`config.mk`:
```
export PLATFORM = asap7
export DESIGN_NAME = twi_init_sequencer_flat
export DESIGN_NICKNAME = d
export VERILOG_FILES = /design/src/rtl/twi_init_sequencer_pkg.sv /design/src/rtl/twi_init_sequencer_if.sv /design/src/rtl/twi_init_sequencer_timer.sv /design/src/rtl/twi_init_sequencer.sv /design/src/flat_wrapper.sv
export SDC_FILE = /design/constraint.sdc
export NUM_CORES = 1
export LEC_CHECK = 0
export BUFFER_PORTS_ARGS = -buffer_cell BUFx2_ASAP7_75t_R
export CORE_MARGIN = 2.5
export CORE_UTILIZATION = 62
export CORNER = BC
export DETAILED_ROUTE_END_ITERATION = 6
export GPL_TIMING_DRIVEN = 1
export PLACE_DENSITY_LB_ADDON = 0.08
export SYNTH_ARGS = -nofsm -noshare
export SYNTH_HDL_FRONTEND = slang
export SYNTH_SLANG_ARGS = --single-unit
```
`constraint.sdc`:
```
# times in ps, capacitances in fF
create_clock -name iPlbClk -period 520 [get_ports iPlbClk]
set_clock_uncertainty 15 [all_clocks]
set_input_delay 26 -clock iPlbClk [delete_from_list [all_inputs] [get_ports iPlbClk]]
set_output_delay 26 -clock iPlbClk [all_outputs]
set_load 5 [all_outputs]
```
`src/rtl/twi_init_sequencer_pkg.sv`:
```
// Shared types and constants for the TWI boot sequencer.
package twi_init_sequencer_pkg;

  typedef enum logic [3:0] {
    S_IDLE, S_WAIT_IDLE, S_SET_DIV, S_FETCH, S_DECODE, S_DELAY,
    S_WR_REG, S_POLL_S1, S_WR_DATA, S_POLL_S2, S_POLL_BUSY,
    S_CHECK, S_NEXT, S_DONE, S_ERROR
  } state_e;

  // ROM opcodes carried in the slave field
  localparam logic [7:0] OP_END   = 8'hFF;
  localparam logic [7:0] OP_DELAY = 8'hFE;

  // master status/control bit positions (big-endian numbering)
  localparam int B_START = 24;
  localparam int B_DACK  = 28;
  localparam int B_AACK  = 29;
  localparam int B_BUSY  = 31;

  localparam logic [0:1] CE_NONE = 2'b00;
  localparam logic [0:1] CE_CTRL = 2'b10;
  localparam logic [0:1] CE_DIV  = 2'b01;
  localparam logic [0:3] BE_CTRL = 4'b1011;
  localparam logic [0:3] BE_ALL  = 4'b1111;

  // control word: byte in [0:7], 7-bit address with R/W=0 in [16:23], start in [24]
  function automatic logic [0:31] ctrl_word(input logic [7:0] b, input logic [7:0] slave);
    return {b, 8'h00, slave[6:0], 1'b0, 1'b1, 7'b0};
  endfunction

  function automatic logic is_poll(input state_e s);
    return (s == S_WAIT_IDLE) || (s == S_POLL_S1) || (s == S_POLL_S2) || (s == S_POLL_BUSY);
  endfunction

endpackage

```
`src/rtl/twi_init_sequencer_if.sv`:
```
// Register port of the TWI master core (2-register PLB-style slave).
interface twi_init_sequencer_if;
  logic [0:31] wdata;
  logic [0:3]  be;
  logic [0:1]  wr_ce;
  logic [0:1]  rd_ce;
  logic [0:31] rdata;
  logic        wr_ack;
  logic        rd_ack;

  modport master (output wdata, be, wr_ce, rd_ce, input rdata, wr_ack, rd_ack);
  modport slave  (input wdata, be, wr_ce, rd_ce, output rdata, wr_ack, rd_ack);
endinterface

```
`src/rtl/twi_init_sequencer_timer.sv`:
```
// Loadable down-counter; shared by delay tick prescale and poll timeout.
module twi_init_sequencer_timer #(
  parameter int W = 32
)(
  input  logic         iPlbClk,
  input  logic         iPlbResetN,
  input  logic         load,
  input  logic [W-1:0] value,
  input  logic         en,
  output logic         expired
);
  logic [W-1:0] cnt_q;

  // load wins over count; count stops at zero
  always_ff @(posedge iPlbClk) begin
    if (!iPlbResetN)            cnt_q <= '0;
    else if (load)              cnt_q <= value;
    else if (en && cnt_q != '0) cnt_q <= cnt_q - 1'b1;
  end

  assign expired = (cnt_q == '0);
endmodule

```
`src/rtl/twi_init_sequencer.sv`:
```
// Boot sequencer: walks a ROM of (slave, reg, data) and issues 2-byte TWI
// writes through the master's register port, with retry/delay/timeout.
module twi_init_sequencer
  import twi_init_sequencer_pkg::*;
#(
  parameter int          ROM_AW     = 8,
  parameter logic [31:0] DIVIDER    = 32'd249,
  parameter int          MAX_RETRY  = 3,
  parameter int          DELAY_UNIT = 1000,
  parameter int          POLL_TMO   = 2**20
)(
  input  logic              iPlbClk,
  input  logic              iPlbResetN,
  input  logic              iStart,
  output logic              oBusy,
  output logic              oDone,
  output logic              oError,
  output logic [ROM_AW-1:0] oErrIndex,
  output logic [ROM_AW-1:0] oRomAddr,
  input  logic [23:0]       iRomData,
  twi_init_sequencer_if.master twi
);
  state_e            state_q, state_d;
  logic [ROM_AW-1:0] idx_q, idx_d, eidx_q, eidx_d;
  logic [7:0]        retry_q, retry_d;
  logic [23:0]       ent_q, ent_d;
  logic [15:0]       ticks_q, ticks_d;
  logic              err_q, err_d;
  logic              gap_q, gap_d;   // forces CE low for one cycle after each ack

  logic [0:31] wdata;
  logic [0:3]  be;
  logic [0:1]  wr_ce, rd_ce;
  logic        tmr_en, tmr_reload, tmr_load, tmr_exp;
  logic [31:0] tmr_val;
  logic        wr_hit, rd_hit, poll_clear;
  state_e      poll_next;

  assign wr_hit = !gap_q && twi.wr_ack;
  assign rd_hit = !gap_q && twi.rd_ack;

  // timer reloads on entering a poll/delay state and on every delay tick
  assign tmr_load = tmr_reload ||
                    ((state_d != state_q) && (is_poll(state_d) || state_d == S_DELAY));
  assign tmr_val  = (state_d == S_DELAY) ? 32'(DELAY_UNIT - 1) : 32'(POLL_TMO - 1);

  twi_init_sequencer_timer #(.W(32)) u_tmr (
    .iPlbClk(iPlbClk), .iPlbResetN(iPlbResetN), .load(tmr_load),
    .value(tmr_val), .en(tmr_en), .expired(tmr_exp)
  );

  // state and datapath registers
  always_ff @(posedge iPlbClk) begin
    if (!iPlbResetN) begin
      state_q <= S_IDLE; idx_q <= '0; eidx_q <= '0; retry_q <= '0;
      ent_q <= '0; ticks_q <= '0; err_q <= 1'b0; gap_q <= 1'b0;
    end else begin
      state_q <= state_d; idx_q <= idx_d; eidx_q <= eidx_d; retry_q <= retry_d;
      ent_q <= ent_d; ticks_q <= ticks_d; err_q <= err_d; gap_q <= gap_d;
    end
  end

  // exit condition of the current poll state
  always_comb begin
    poll_clear = 1'b0;
    poll_next  = S_CHECK;
    case (state_q)
      S_WAIT_IDLE: begin poll_clear = !twi.rdata[B_BUSY];  poll_next = S_SET_DIV;   end
      S_POLL_S1:   begin poll_clear = !twi.rdata[B_START]; poll_next = S_WR_DATA;   end
      S_POLL_S2:   begin poll_clear = !twi.rdata[B_START]; poll_next = S_POLL_BUSY; end
      default:     begin poll_clear = !twi.rdata[B_BUSY];  poll_next = S_CHECK;     end
    endcase
  end

  // next-state and bus outputs
  always_comb begin
    state_d = state_q; idx_d = idx_q; eidx_d = eidx_q; retry_d = retry_q;
    ent_d = ent_q; ticks_d = ticks_q; err_d = err_q; gap_d = 1'b0;
    wdata = '0; be = '0; wr_ce = CE_NONE; rd_ce = CE_NONE;
    tmr_en = 1'b0; tmr_reload = 1'b0;
    case (state_q)
      S_IDLE, S_DONE, S_ERROR:
        if (iStart) begin
          state_d = S_WAIT_IDLE; idx_d = '0; eidx_d = '0; retry_d = '0;
        end
      // WAIT_IDLE shares the poll timeout so a dead master cannot hang boot
      S_WAIT_IDLE, S_POLL_S1, S_POLL_S2, S_POLL_BUSY: begin
        rd_ce  = gap_q ? CE_NONE : CE_CTRL;
        be     = BE_ALL;
        tmr_en = 1'b1;
        if (rd_hit) gap_d = 1'b1;
        if (rd_hit && state_q == S_POLL_BUSY) err_d = twi.rdata[B_DACK] | twi.rdata[B_AACK];
        if (rd_hit && poll_clear) state_d = poll_next;
        else if (tmr_exp) begin state_d = S_ERROR; eidx_d = idx_q; end
      end
      S_SET_DIV, S_WR_REG, S_WR_DATA: begin
        if (state_q == S_SET_DIV) begin
          wdata = DIVIDER; be = BE_ALL;
          wr_ce = gap_q ? CE_NONE : CE_DIV;
        end else begin
          wdata = ctrl_word((state_q == S_WR_REG) ? ent_q[15:8] : ent_q[7:0], ent_q[23:16]);
          be    = BE_CTRL;
          wr_ce = gap_q ? CE_NONE : CE_CTRL;
        end
        if (wr_hit) begin
          gap_d   = 1'b1;
          state_d = (state_q == S_SET_DIV) ? S_FETCH :
                    (state_q == S_WR_REG)  ? S_POLL_S1 : S_POLL_S2;
        end
      end
      S_FETCH: state_d = S_DECODE;
      S_DECODE: begin
        ent_d = iRomData;
        if (iRomData[23:16] == OP_END) state_d = S_DONE;
        else if (iRomData[23:16] == OP_DELAY) begin
          ticks_d = iRomData[15:0];
          state_d = (iRomData[15:0] == 16'd0) ? S_NEXT : S_DELAY;
        end else state_d = S_WR_REG;
      end
      S_DELAY: begin
        tmr_en = 1'b1;
        if (tmr_exp) begin
          if (ticks_q == 16'd1) state_d = S_NEXT;
          else begin ticks_d = ticks_q - 16'd1; tmr_reload = 1'b1; end
        end
      end
      S_CHECK:
        if (!err_q) state_d = S_NEXT;
        else if (int'(retry_q) < MAX_RETRY) begin retry_d = retry_q + 8'd1; state_d = S_WR_REG; end
        else begin state_d = S_ERROR; eidx_d = idx_q; end
      S_NEXT: begin
        retry_d = '0;
        idx_d   = idx_q + 1'b1;
        state_d = (&idx_q) ? S_DONE : S_FETCH;   // wrap past last entry ends the run
      end
      default: state_d = S_IDLE;
    endcase
  end

  assign twi.wdata = wdata;
  assign twi.be    = be;
  assign twi.wr_ce = wr_ce;
  assign twi.rd_ce = rd_ce;

  assign oRomAddr  = idx_q;
  assign oErrIndex = eidx_q;
  assign oDone     = (state_q == S_DONE);
  assign oError    = (state_q == S_ERROR);
  assign oBusy     = !(state_q == S_IDLE || state_q == S_DONE || state_q == S_ERROR);
endmodule

```
`src/flat_wrapper.sv`:
```
// flat-port wrapper written by rule: the top's interface ports become plain ports
module twi_init_sequencer_flat import twi_init_sequencer_pkg::*;
#(
  parameter int          ROM_AW     = 8,
  parameter logic [31:0] DIVIDER    = 32'd249,
  parameter int          MAX_RETRY  = 3,
  parameter int          DELAY_UNIT = 1000,
  parameter int          POLL_TMO   = 2**20
)
  (iPlbClk, iPlbResetN, iStart, oBusy, oDone, oError, oErrIndex, oRomAddr, iRomData, twi_wdata, twi_be, twi_wr_ce, twi_rd_ce, twi_rdata, twi_wr_ack, twi_rd_ack);
  twi_init_sequencer_if twi_i ();
  input  logic iPlbClk;
  input  logic iPlbResetN;
  input  logic iStart;
  output logic oBusy;
  output logic oDone;
  output logic oError;
  output logic [ROM_AW-1:0] oErrIndex;
  output logic [ROM_AW-1:0] oRomAddr;
  input  logic [23:0] iRomData;
  output wire logic [$bits(twi_i.wdata)-1:0] twi_wdata;
  output wire logic [$bits(twi_i.be)-1:0] twi_be;
  output wire logic [$bits(twi_i.wr_ce)-1:0] twi_wr_ce;
  output wire logic [$bits(twi_i.rd_ce)-1:0] twi_rd_ce;
  input wire logic [$bits(twi_i.rdata)-1:0] twi_rdata;
  input wire logic [$bits(twi_i.wr_ack)-1:0] twi_wr_ack;
  input wire logic [$bits(twi_i.rd_ack)-1:0] twi_rd_ack;
  assign twi_wdata = twi_i.wdata;
  assign twi_be = twi_i.be;
  assign twi_wr_ce = twi_i.wr_ce;
  assign twi_rd_ce = twi_i.rd_ce;
  assign twi_i.rdata = twi_rdata;
  assign twi_i.wr_ack = twi_wr_ack;
  assign twi_i.rd_ack = twi_rd_ack;
  twi_init_sequencer #(.ROM_AW(ROM_AW), .DIVIDER(DIVIDER), .MAX_RETRY(MAX_RETRY), .DELAY_UNIT(DELAY_UNIT), .POLL_TMO(POLL_TMO)) u_core (.iPlbClk(iPlbClk), .iPlbResetN(iPlbResetN), .iStart(iStart), .oBusy(oBusy), .oDone(oDone), .oError(oError), .oErrIndex(oErrIndex), .oRomAddr(oRomAddr), .iRomData(iRomData), .twi(twi_i));
endmodule
```
== After elaboration in Yosys (flattened, before gate mapping) ==
Index checks and enable logic that the tools add are counted.

* Bits in registers: 101
* Input bits: 61
* Logic and storage cells: 137

* $add $sub $neg: 4
* Magnitude comparators: 1
* Equal/unequal tests: 33
* Muxes and demuxes: 52
* Bitwise logic cells: 1
* Reduce and logical (&&, ||, !) cells: 37

{| class="wikitable"
|+ Operator list
! kind !! count
|-
| 32-bit two-way mux || 4
|-
| 16-bit two-way mux || 4
|-
| 8-bit two-way mux || 8
|-
| 4-bit two-way mux || 14
|-
| 8-bit case mux with 3 select lines || 2
|-
| 4-bit == test (second input constant) || 9
|-
| 32-bit zero test || 1
|-
| 16-bit case mux with 2 select lines || 1
|-
| 4-bit case mux with 8 select lines || 1
|-
| 32-bit nonzero test || 1
|-
| 32-bit by 1-bit subtractor with 32-bit output (second input constant) || 1
|-
| 4-bit by 3-bit == test with 1-bit output (second input constant) || 6
|-
| 20-bit two-way mux || 1
|-
| 8-bit by 1-bit adder with 8-bit output (second input constant) || 2
|-
| 16-bit by 1-bit == test with 1-bit output (second input constant) || 1
|-
| 8-bit == test (second input constant) || 2
|-
| 16-bit zero test || 1
|-
| 8-bit case mux with 2 select lines || 1
|-
| 16-bit by 1-bit subtractor with 16-bit output (second input constant) || 1
|-
| 4-bit case mux with 3 select lines || 1
|-
| 2-bit by 1-bit != test with 1-bit output (second input constant) || 5
|-
| 2-bit != test (second input constant) || 5
|-
| 4-bit by 1-bit == test with 1-bit output (second input constant) || 2
|-
| 4-bit by 2-bit == test with 1-bit output (second input constant) || 2
|-
| other kinds (23) || 52
|}

== Logic depth before layout (Yosys ltp) ==
Gate-level depths: netlist of run 1.

* Depth in word-level cells: 14
* Mapped depth: 13

== By module ==
Synthesis of run 1 repeated with hierarchy kept, for this count alone.

* Cell total of the unflattened synthesis: 821
* Area, all modules: 99.625 um^2

{| class="wikitable"
|+ By module, submodules not included
! module !! instances !! cells each !! area each (um^2) !! seq. area each (um^2)
|-
| twi_init_sequencer || 1 || 523 || 62.927 || 20.120
|-
| twi_init_sequencer_timer || 1 || 298 || 36.698 || 9.331
|}

== Worst setup path before layout of run 1 ==
Ideal clock, no wire load.

* Path type: register to register
* Start: register u_core.state_q[1]
* End: register u_core.u_tmr.cnt_q[10]
* Setup time: 15.1 ps
* Arrival: 286.0 ps
* Slack: 203.9 ps
* Cell stages (with the launch flop): 13
* Period minus slack after synthesis: 316.1 ps
* Cell sequence: DFFHQNx1 > BUFx4f > NAND2x2 > NOR2x1 > OR3x1 > BUFx2 > AO32x1 > AOI21x1 > XNOR2x2 > AND4x2 > OA31x2 > BUFx3 > OA21x2

* Cells in the longest elaborated chain, start to end: 14
* Elaborated cells on any way between the ends: 50
* Those cells by class: 20 x eq/ne; 15 x mux; 15 x reduce/logical

{| class="wikitable"
|+ RTL lines
! what !! RTL line !! text
|-
| from (decl) || twi_init_sequencer.sv:23 || <nowiki>state_e state_q, state_d;</nowiki>
|-
| from (signal assigned) || twi_init_sequencer.sv:58 || <nowiki>state_q <= state_d; idx_q <= idx_d; eidx_q <= eidx_d; retry_q <= retry_d;</nowiki>
|-
| 4-bit by 3-bit == test with 1-bit output / 4-bit == test (equally long branches) || twi_init_sequencer.sv:67, twi_init_sequencer.sv:81 ||
|-
| 2-bit OR reduction (no line) || - ||
|-
| 1-bit two-way mux || - ||
|-
| 1-bit logical AND || twi_init_sequencer.sv:93 || <nowiki>if (rd_hit && poll_clear) state_d = poll_next;</nowiki>
|-
| 4-bit two-way mux || twi_init_sequencer.sv:93 ||
|-
| 4-bit case mux with 8 select lines || twi_init_sequencer.sv:81 || <nowiki>case (state_q)</nowiki>
|-
| 4-bit by 1-bit == test with 1-bit output / 4-bit by 3-bit == test with 1-bit output (equally long branches) || twi_init_sequencer_pkg.sv:32 || <nowiki>return (s == S_WAIT_IDLE) || (s == S_POLL_S1) || (s == S_POLL_S2) || (s == S_POLL_BUSY);</nowiki>
|-
| 1-bit logical OR (3 in series) || twi_init_sequencer_pkg.sv:32 ||
|-
| 1-bit logical OR || twi_init_sequencer.sv:44 || <nowiki>((state_d != state_q) && (is_poll(state_d) || state_d == S_DELAY));</nowiki>
|-
| 1-bit logical AND || twi_init_sequencer.sv:44 ||
|-
| 1-bit logical OR || twi_init_sequencer.sv:43 || <nowiki>assign tmr_load = tmr_reload ||</nowiki>
|-
| 32-bit two-way mux / 2-bit nonzero test (equally long branches) || - ||
|-
| to (signal assigned) || twi_init_sequencer_timer.sv:17 || <nowiki>else if (load) cnt_q <= value;</nowiki>
|-
| to (signal assigned) || twi_init_sequencer_timer.sv:18 || <nowiki>else if (en && cnt_q != '0) cnt_q <= cnt_q - 1'b1;</nowiki>
|-
| to (decl) || twi_init_sequencer_timer.sv:12 || <nowiki>logic [W-1:0] cnt_q;</nowiki>
|}

Parallel ways exist; a longest one is shown, timed or not.
A chain may end at the register's enable or synchronous reset.

== Worst setup path in the final report of run 1 ==
* Start: register u_core.state_q[1]
* End: register u_core.u_tmr.cnt_q[7]

The elaborated chain is that of the path after synthesis.

==> results of run 1 <==
==> Yosys cell counts, types with 17 or more instances <==
cell type	instances	area, µm²
AND3x1	60	5.25
AOI21x1	32	3.73
XNOR2x2	24	3.85
DFFHQNx1	101	29.5
AO21x1	37	3.24
OA211x2	33	3.85
AND2x2	37	3.24
OR3x1	17	1.49
OA21x2	47	4.80
NAND2x1	51	4.46
BUFx2	51	3.72
INVx1	29	1.27
AND4x1	22	2.25
NOR2x1	37	3.24
==> logic make-up after synthesis <==
logic type                 Yosys count
and+or+nand+nor                    266
adders and majority gates            1
xor gates and xnor gates            26
buffers and inverters               90
DFF                                101
other                                1
AOI/OAI and AO/OA                  193
==> power breakdown <==
part | switching, W | total [W] | leakage (nW) | internal (W)
Sequential | 0.0000403 | 0.000391 | 16.6 | 0.000350
Combinational | 0.000160 | 0.000334 | 44.9 | 0.000174
Clock | 0.000108 | 0.000231 | 2.32 | 0.000124
Total | 0.000308 | 0.000956 | 63.8 | 0.000647
==> worst max-delay path: cells and delay by family, from the launching register on <==
family / cells / cell delay (ps)
AND/OR/NAND/NOR: 4 / 123
AO/OA/AOI/OAI: 4 / 122
flip-flops: 1 / 93
buffers and inverters: 1 / 37
==> stage by stage <==
| stage | hold WS (ps) | power, W | utilization (%) |
|---|---|---|---|
| floorplan | 14.1 | 0.000700 | - |
| global placement | 22.3 | 0.000721 | 68.2 |
| detailed placement | 22.7 | 0.000725 | 68.2 |
| CTS | 0.670 | 0.000955 | 73.2 |
| global route | 0.617 | 0.000981 | 73.2 |
| finish | 1.95 | 0.000956 | 73.2 |
==> final cells by class <==
type,instances,area [µm²],share of cell area [%]
clock inverters,3,0.321,0.330
repair buffers,138,10.1,10.4
flip-flops and latches,101,29.5,30.3
clock buffers,13,2.26,2.32
multi-input cells,486,50.8,52.2
well taps,84,2.45,2.52
inverters,30,1.34,1.38
tie cells,12,0.525,0.540
==> per-layer routing <==
layer	global-route usage, %	wire (µm)
M2	16.7	638
M7	0	0
M3	16.7	966
M5	2.52	93
M4	2.85	208
M6	0	0
==> worst max path at each step <==
stage	to	startpoint	cells past startpoint	slack, ps
2_1_floorplan	u_core.u_tmr.cnt_q[10]	u_core.state_q[1]	12	204
3_3_place_gp	u_core.u_tmr.cnt_q[6]	u_core.state_q[1]	9	121
3_5_place_dp	u_core.u_tmr.cnt_q[5]	u_core.state_q[1]	9	119
4_1_cts	u_core.u_tmr.cnt_q[7]	u_core.state_q[1]	9	120
5_1_grt	u_core.u_tmr.cnt_q[6]	u_core.state_q[1]	9	105
6_report	u_core.u_tmr.cnt_q[7]	u_core.state_q[1]	9	112
==> registers in the layout, summed over array words and instances, names as in the netlist <==
signal and count:
u_core.gap_q 1, u_core.err_q 1, u_core.ent_q 23, u_core.retry_q 8, u_core.state_q 4, u_core.ticks_q 16, u_core.u_tmr.cnt_q 32, u_core.oRomAddr 8
u_core.oErrIndex 8
==> results.md, run 1 <==
* Compound-Gate Fraction of Synth Area at 25.4%
* N_diodes at 0
* Mapped Cells at 678
* Hpwl dp at about 1400 µm
* Most frequently used flop master after synthesis: DFFHQNx1
* Yosys warnings at 1
* Cells after DPL at roughly 800
* Final period utilization at between 70% and 80%
* Vias in the first global route at 6078
* Fin nets at 839
* Worst slew pin tran at about 150 ps
* Clock transition at path regs at 23 ps
* Rows at 42
* RSZ-0062 raised after global routing: no
* Hold Crit Endpoint: u_core.ticks_q[3]
* Core ar. at 133 µm²
* Fill cells at 656
* Final hold violation count at 0
* Critical path type: flip-flop to flip-flop
* First-pass GRT wire length at 2990 µm
* Distinct cells, synth at 44
* Crit. End Element: flip-flop
* Area share of fa/ha/maj cells after synthesis at 0.152%
* Share of cells above drive strength 1 at 40.6%
* Simple-Gate Fraction of Synth Area at 28.4%
* Routed via count at ~6.7k
* Crit Path Max Fanout at 21
* Arr. time, crit path at about 440 ps
* Drt first pass iters at 4
* Hold buffers post-CTS at 55
* Status: complete, no violations
* ANT nets after route at 0
* Worst R2R Start: u_core.state_q[1]
* Hold path depth at 5
* Routed WL per cell at between 2 and 2.5 µm
* PnR worst setup slack at roughly 110 ps
* Design Area, Final at slightly below 100 µm²
* Cell area after synthesis at 86.3 µm²
* GPL Wtd Cong at 0.578
* IO buf count at between 70 and 80
* Main combinational cell family by area after synthesis: simple AND/OR/NAND/NOR gates
* Max VDD drop at between 0.004 and 0.005 V
* Die area at 282 µm²
* Residual DRC at 0
* Post-CTS Setup Bufs at 0
* Pwr dens at 9830 mW/mm²
* CTS resizes at 0
* Clk buf depth at 2
* Ports at 120
* Leak at approximately 64 nW
* Global-route usage over all layers at 8.02%
* CP startpoint kind: flip-flop
* Post-synthesis xor/xnor area fraction at between 4 and 5%
* Total congestion overflow at 0
* Final setup violation count at 0
* Sink Count at 101
* Critical-path cell list: INVx1 -> AND4x1 -> OR3x1 -> AND3x1 -> AO221x2 -> OR3x1 -> OA21x2 -> AOI21x1 -> OA21x2
* Worst R2R Setup Slack at 112 ps
* Largest net degree at the start of global routing at 58
* Reg-to-reg endpoint: u_core.u_tmr.cnt_q[7]
* Reg2reg path depth at 9
* DP Area at 90.7 µm²
* HP Class: primary input to flip-flop
* Post-Route Setup TNS at 0 ps
* Min Tclk post-route at just over 400 ps
* Total wire length at 1910 µm
* Htree depth at 3
* Maximum clock rate at 2450 MHz
* Vias/cell at 7.78
* DIE WIDTH at 16.8 µm
* Iteration-0 DRC Markers at about 250
* Slowest stage delay, CP at 93 ps
* Post-synthesis sequential area ratio at around 34%
* Slew headroom at between 50 and 60%
* #FFs+latches synth at 101
* Filler-free cell count of the finished design at between 800 and 900
* Clk Latency, worst-skew pair at 52 ps
* Hold Path Origin: iRomData[3]
* Commonest non-fill, non-tap cell in the layout: BUFx2
* Area grow syn2layout at 12.7%
* Slew Viols, Final at 0
* TritonCTS Buffers at 9
* Worst path required time at 548 ps
* Clock Tree Root: BUFx4
* Critical Path Slowest Stage Cell: DFFHQNx1
* Most frequent cells in the layout: 134 x BUFx2, 101 x DFFHQNx1, 60 x AND3x1
* FFs w/ async S/R, synth at 0%
* Max-cap violation count at 0
* Mean post-synth cell area at roughly 0.13 µm²
* Die H at 16.8 µm
* Placement Setup Slack at between 100 and 150 ps
* CTS tree: built
* Initial Util at 65.0%
(Power assumes the default switching activity.)
==> run 2: changes to the inputs <==
--- a/config.mk
+++ b/config.mk
@@ -5,9 +5,10 @@
 export SDC_FILE = /design/constraint.sdc
 export NUM_CORES = 1
 export LEC_CHECK = 0
+export ABC_AREA = 1
 export BUFFER_PORTS_ARGS = -buffer_cell BUFx2_ASAP7_75t_R
 export CORE_MARGIN = 2.5
-export CORE_UTILIZATION = 62
+export CORE_UTILIZATION = 58
 export CORNER = BC
 export DETAILED_ROUTE_END_ITERATION = 6
 export GPL_TIMING_DRIVEN = 1
==> constraint.sdc (replaced) <==
# times in ps, capacitances in fF
create_clock -name iPlbClk -period 385 [get_ports iPlbClk]
set_clock_uncertainty 15 [all_clocks]
set_input_delay 19.25 -clock iPlbClk [delete_from_list [all_inputs] [get_ports iPlbClk]]
set_output_delay 19.25 -clock iPlbClk [all_outputs]
set_load 5 [all_outputs]
==> run 2 against run 1 <==
Routed wire length is 9.9% higher. Via count is 7.6% higher. Design area is 16% higher. First-iteration DRC count is 40% lower. Sequential share of layout area is 4.2 points lower. Largest power group is now combinational cells. Highest routed layer unchanged. Global-route usage is 0.17 points lower. Synthesized cell count is 25% higher. Hold slack worse by 0.10 ps. Sequential power is 60% higher. Total power grew to 2.5 times the previous value. Largest cell class unchanged. Sequential cell count stayed put. Register-to-register slack worse by 88 ps.
==> results.md, run 2 <==
* Clk buf depth at 2
* Largest registers: u_core.u_tmr.cnt_q: 32 flops, u_core.ent_q: 23 flops, u_core.ticks_q: 16 flops
* N_diodes at 0
* Clock Tree Root: BUFx4
* Die H at 18.1 µm
* #FFs+latches synth at slightly above 100
* HP Class: primary input to flip-flop
* Commonest non-fill, non-tap cell in the layout: BUFx2
* FFs w/ async S/R, synth at 0%
* Share of cells above drive strength 1 at 38.0%
* Area grow syn2layout at 13.1%
* Final setup violation count at 0
* Critical-path cell list: NOR2x1 -> NAND2x1 -> NAND3x1 -> NAND2x2 -> NAND2x1 -> NAND3x2 -> NOR2x2 -> INVx2 -> NAND2x2 -> INVx2 -> NOR2x1 -> NAND2x1 -> AOI21x1 -> BUFx3 -> NAND3x1 -> NAND2x1 -> NOR2x1
* Sink Count at a little over 100
* CTS tree: built
* Total congestion overflow at 0
* Most frequent cell after synthesis: INVx1
* Max-cap violation count at 0
* Hold buffers post-CTS at 52
* CTS resizes at 0
* Most frequent cells in the layout: 134 x BUFx2, 118 x INVx1, 104 x NOR2x1
* Hpwl dp at about 1600 µm
* Final period utilization at between 90% and 100%
* Maximum clock rate at between 2000 and 3000 MHz
* Routed WL per cell at 1.96 µm
* Mapped Cells at 849
* Top cell type by total area after synthesis: DFFHQNx1
* Residual DRC at 0
* Critical path type: flip-flop to flip-flop
* Pwr dens at 21500 mW/mm²
* Min Tclk post-route at 361 ps
* Crit Path Max Fanout at 11
* Most flop-heavy register: u_core.u_tmr.cnt_q
* Total power at 0.00243 W
* Htree depth at 3
* Largest delay contributor family on the critical path: simple AND/OR/NAND/NOR gates
* Post-Route Setup TNS at 0 ps
* Status: complete, no violations
* Largest net degree at the start of global routing at 51
* Clk Latency, worst-skew pair at 52 ps
* Die area at between 300 and 400 µm²
* Ports at 120
* Slew headroom at 61.4%
* Routed via count at 7250
* Total wire length at 2100 µm
* Worst path required time at 414 ps
* ANT nets after route at 0
* Rows at 47
* Iteration-0 DRC Markers at 149
* Arr. time, crit path at 390 ps
* Final hold violation count at 0
* Core ar. at 166 µm²
* Cell area after synthesis at 99.9 µm²
* Slew Viols, Final at 0
* Crit path buffers/inverters at 3
* Distinct cells, synth at 37
* Yosys warnings at 1
* RSZ-0062 raised after global routing: no
* TritonCTS Buffers at 9
* Leak at about 75 nW
* Crit. End Element: flip-flop
* Fin nets at around 1.0k
* Most instantiated cells after synthesis: 118 x INVx1, 104 x NOR2x1, 101 x DFFHQNx1
* First-pass GRT wire length at 3370 µm
* Max VDD drop at 0.00617 V
* Clock transition at path regs at roughly 25 ps
* Mean post-synth cell area at 0.118 µm²
* Synth area leaders: DFFHQNx1 29%, OA21x2 9.9%, NOR2x1 9.1%
* Most frequently used flop master after synthesis: DFFHQNx1
* Max FFs per register at 32
* Global-route usage over all layers at 7.84%
* Synth top area share at between 20 and 30%
* CP startpoint kind: flip-flop
* Vias/cell at around 6.8
* DIE WIDTH at 18.1 µm
* Critical Path Slowest Stage Cell: DFFHQNx1
* Vias in the first global route at 6959
* Post-synthesis sequential area ratio at 29.5%
* Drt first pass iters at 4
* Slowest stage delay, CP at approximately 72 ps
* CP most frequent cell: NAND2x1
* GPL Wtd Cong at 0.573
* Initial Util at 60.3%
* Post-CTS Setup Bufs at 0
* IO buf count at 79
* Worst slew pin tran at 124 ps
[run 2: cell count changes after synthesis, moves of 20 or more]
cell and change:
INVx1 +89, NOR2x1 +67, OA21x2 +50, NAND2x1 +40, NAND3x1 +26, AND3x1 -23, OAI21x1 +20
[run 2: layer usage]
layer | track usage [%] | routed length [µm]
M7 | 0 | 0
M2 | 15.4 | 716
M4 | 2.96 | 182
M5 | 1.67 | 65
M3 | 17.7 | 1130
M6 | 0 | 0
[run 2: cell type report]
class | instances | area (µm²)
tie | 12 | 0.525
clock inverter | 5 | 1.21
sequential | 101 | 29.5
fill | 870 | 52.9
multi-input combinational | 568 | 60.1
timing repair buffer | 151 | 11.3
tap | 94 | 2.74
clock buffer | 11 | 1.79
inverter | 128 | 5.89
[run 2: power breakdown]
part / switching, W / internal [W] / total [W] / leakage [nW]
Clock: 0.000160 / 0.000140 / 0.000300 / 2.12
Combinational: 0.000922 / 0.000578 / 0.00150 / 55.9
Sequential: 0.0000846 / 0.000543 / 0.000627 / 16.5
Total: 0.00117 / 0.00126 / 0.00243 / 74.5
[run 2: logic make-up (layout without fill, tap and decap cells)]
kind of cell           Yosys count  count (layout)  share of synthesized area (%)
other                            1              12                         0.0438
flip-flops                     101             101                           29.5
XOR/XNOR                        24              24                           3.88
AND/OR/NAND/NOR                329             329                           33.2
buffers and inverters          179             295                           10.3
AO/OA/AOI/OAI                  215             215                           23.0
[run 2: path summary, 6_finish.rpt]
kind / startpoint / endpoint / slack (ps) / cells past startpoint
setup / recovery: u_core.state_q[1] / u_core.u_tmr.cnt_q[14] / 24 / 17
hold / removal: twi_wr_ack / u_core.gap_q / 2 / 6
setup reg to reg: u_core.state_q[1] / u_core.u_tmr.cnt_q[14] / 24 / 17
hold reg to reg: u_core.retry_q[3] / u_core.retry_q[3] / 29 / 2
[run 2: worst register-to-register path: cells and delay by family (launching register included)]
kind,cells,stage delay (ps)
simple gates,13,210
buf+inv,3,45
compound gates,1,14
flops,1,72
[run 2: metrics by stage]
stage               hold slack (ps)  std cells  setup WS (ps)  util [%]  area, µm²
CTS                           0.229       1067           26.4      68.0        113
finish                         1.85       1070           24.0      68.1        113
global route                  0.122       1070           9.30      68.1        113
global placement               27.8        999           26.4      63.9        106
detailed placement             28.6        999           24.3      63.9        106
floorplan                      8.71        860           64.2         -        100
==> run 3: changes to the inputs <==
--- a/config.mk
+++ b/config.mk
@@ -13,6 +13,7 @@
 export DETAILED_ROUTE_END_ITERATION = 6
 export GPL_TIMING_DRIVEN = 1
 export PLACE_DENSITY_LB_ADDON = 0.08
+export RECOVER_POWER = 50
 export SYNTH_ARGS = -nofsm -noshare
 export SYNTH_HDL_FRONTEND = slang
 export SYNTH_SLANG_ARGS = --single-unit
==> run 3 against run 2 <==
Global-route usage unchanged. Clock power about the same. Design area fell by 0.31%. Core utilization down 0.21 points. Combinational power is essentially flat. Largest cell class unchanged.
==> results.md, run 3 (synthesis results as in run 2) <==
* Share of cells above drive strength 1 at 37.5%
* Most flop-heavy register: u_core.u_tmr.cnt_q
* Slowest stage delay, CP at 72 ps
* Routed WL per cell at 1.97 µm
* Max VDD drop at 0.00611 V
* Largest registers: u_core.u_tmr.cnt_q: 32 flops, u_core.ent_q: 23 flops, u_core.ticks_q: 16 flops
* Pwr dens at 21500 mW/mm²
* Status: complete, no violations
* CP startpoint kind: flip-flop
* Arr. time, crit path at 395 ps
* Htree depth at 3
* Leak at 74.1 nW
* Min Tclk post-route at approximately 370 ps
* Share of power burned in registers at 25.9%
* Hpwl dp at roughly 1600 µm
* Max FFs per register at 32
* Critical-path cell list: NOR2x1 -> INVx1 -> NOR2x2 -> NOR2x2 -> AOI21x1 -> NAND2x1 -> NOR2x2 -> NOR2x2 -> NAND2x1 -> AOI21x1 -> INVx1 -> NAND2x1 -> OAI21x1 -> AOI21x1 -> BUFx3 -> NAND2x1 -> NOR2x1
* Area grow syn2layout at 12.7%
* Most frequent cells in the layout: 136 x BUFx2, 119 x INVx1, 105 x NOR2x1
* PnR worst setup slack at 19.5 ps
* Drt first pass iters at 4
* Clk Latency, worst-skew pair at 52 ps
* Total congestion overflow at 0
* HP Class: primary input to flip-flop
* Crit Path Max Fanout at 11
* Iteration-0 DRC Markers at 149
* Clock Power Share at 12.4%
* Initial Util at around three fifths
* Worst path required time at 414 ps
* Core ar. at 166 µm²
* ANT nets after route at 0
* Worst slew pin tran at ~120 ps
* Post-Route Setup TNS at 0 ps
* Total wire length at 2110 µm
* Worst R2R Setup Slack at 20 ps
* Largest net degree at the start of global routing at 51
* Final setup violation count at 0
* Total power at 0.00242 W
* Placement Setup Slack at 24.3 ps
* CTS resizes at 0
* Int Pwr at 0.00126 W
* Slew Viols, Final at 0
* Global-route usage over all layers at approximately 7.8%
* Critical Path Slowest Stage Cell: DFFHQNx1
* TritonCTS Buffers at 9
* Sw frac at 48.0%
* Largest delay contributor family on the critical path: simple AND/OR/NAND/NOR gates
* Crit path buffers/inverters at 3
* Clk buf depth at 2
* RSZ-0062 raised after global routing: no
* Routed via count at 7294
* Crit. End Element: flip-flop
* Critical path type: flip-flop to flip-flop
* Fin util at 67.9%
* IO buf count at 79
* CTS tree: built
* Switching power at 0.00116 W
* Die H at 18.1 µm
* Vias/cell at approximately 6.8
* Vias in the first global route at 6959
* First-pass GRT wire length at 3370 µm
* N_diodes at 0
* DIE WIDTH at between 15 and 20 µm
* Max-cap violation count at 0
* Commonest non-fill, non-tap cell in the layout: BUFx2
* Ports at 120
* Maximum clock rate at 2740 MHz
* Sink Count at 101
* Fin nets at approximately 1.0k
* Final period utilization at between 90% and 100%
* Slew headroom at 61.2%
* Residual DRC at 0
* Die area at approximately 330 µm²
* Final hold violation count at 0
* Clock transition at path regs at 25 ps
* Rows at 47
* Logic pwr share at 61.7%
* GPL Wtd Cong at 0.573
* Clock Tree Root: BUFx4
run 3: power groups by stage:
stage / Combinational, W / Sequential, W / Clock, W
floorplan: 0.00136 / 0.000613 / 0
global placement: 0.00147 / 0.000643 / 0
detailed placement: 0.00149 / 0.000644 / 0
CTS: 0.00151 / 0.000627 / 0.000302
global route: 0.00156 / 0.000632 / 0.000314
finish: 0.00149 / 0.000627 / 0.000299
run 3: worst paths after layout:
kind	cells past startpoint	from	endpoint
setup / recovery	17	u_core.state_q[1]	u_core.u_tmr.cnt_q[17]
hold / removal	6	twi_wr_ack	u_core.gap_q
setup reg to reg	17	u_core.state_q[1]	u_core.u_tmr.cnt_q[17]
hold reg to reg	2	u_core.retry_q[3]	u_core.retry_q[3]
run 3: cell type report:
class	instances	area (µm²)
clock buffers	11	1.79
clock inverters	5	1.21
fillers	876	53.2
inverters	128	5.88
multi-input cells	568	59.8
flip-flops and latches	101	29.5
well taps	94	2.74
tie cells	12	0.525
repair buffers	151	11.2
run 3: worst min-delay path, delay by kind of cell:
| family | cells | cell delay (ps) |
|---|---|---|
| compound gates | 2 | 27 |
| simple gates | 1 | 6 |
| buf+inv | 3 | 29 |
run 3: metrics by stage:
step                hold slack [ps]  std cells  cell area (µm²)
finish                         2.22       1070              113
global route                  0.122       1070              113
CTS                           0.229       1067              113
detailed placement             28.6        999              106
global placement               27.8        999              106
floorplan                      8.71        860              100
run 3: what timing repair did:
action / 4_1_cts / 5_1_grt
hold buffers: 52 / 3
setup buffers: 0 / 0
endpoints found under the hold margin: 41 / 3
run 3: per-layer routing:
layer / part of all wire (%) / up-vias / GRT usage (%) / wire, µm
M4: 8.4 / 68 / 2.96 / 177
M1: - / 2953 / - / -
M3: 54 / 334 / 17.7 / 1130
M6: 0 / 0 / 0 / 0
M2: 35 / 3939 / 15.4 / 727
M5: 3.1 / 0 / 1.67 / 66
M7: 0 / - / 0 / 0
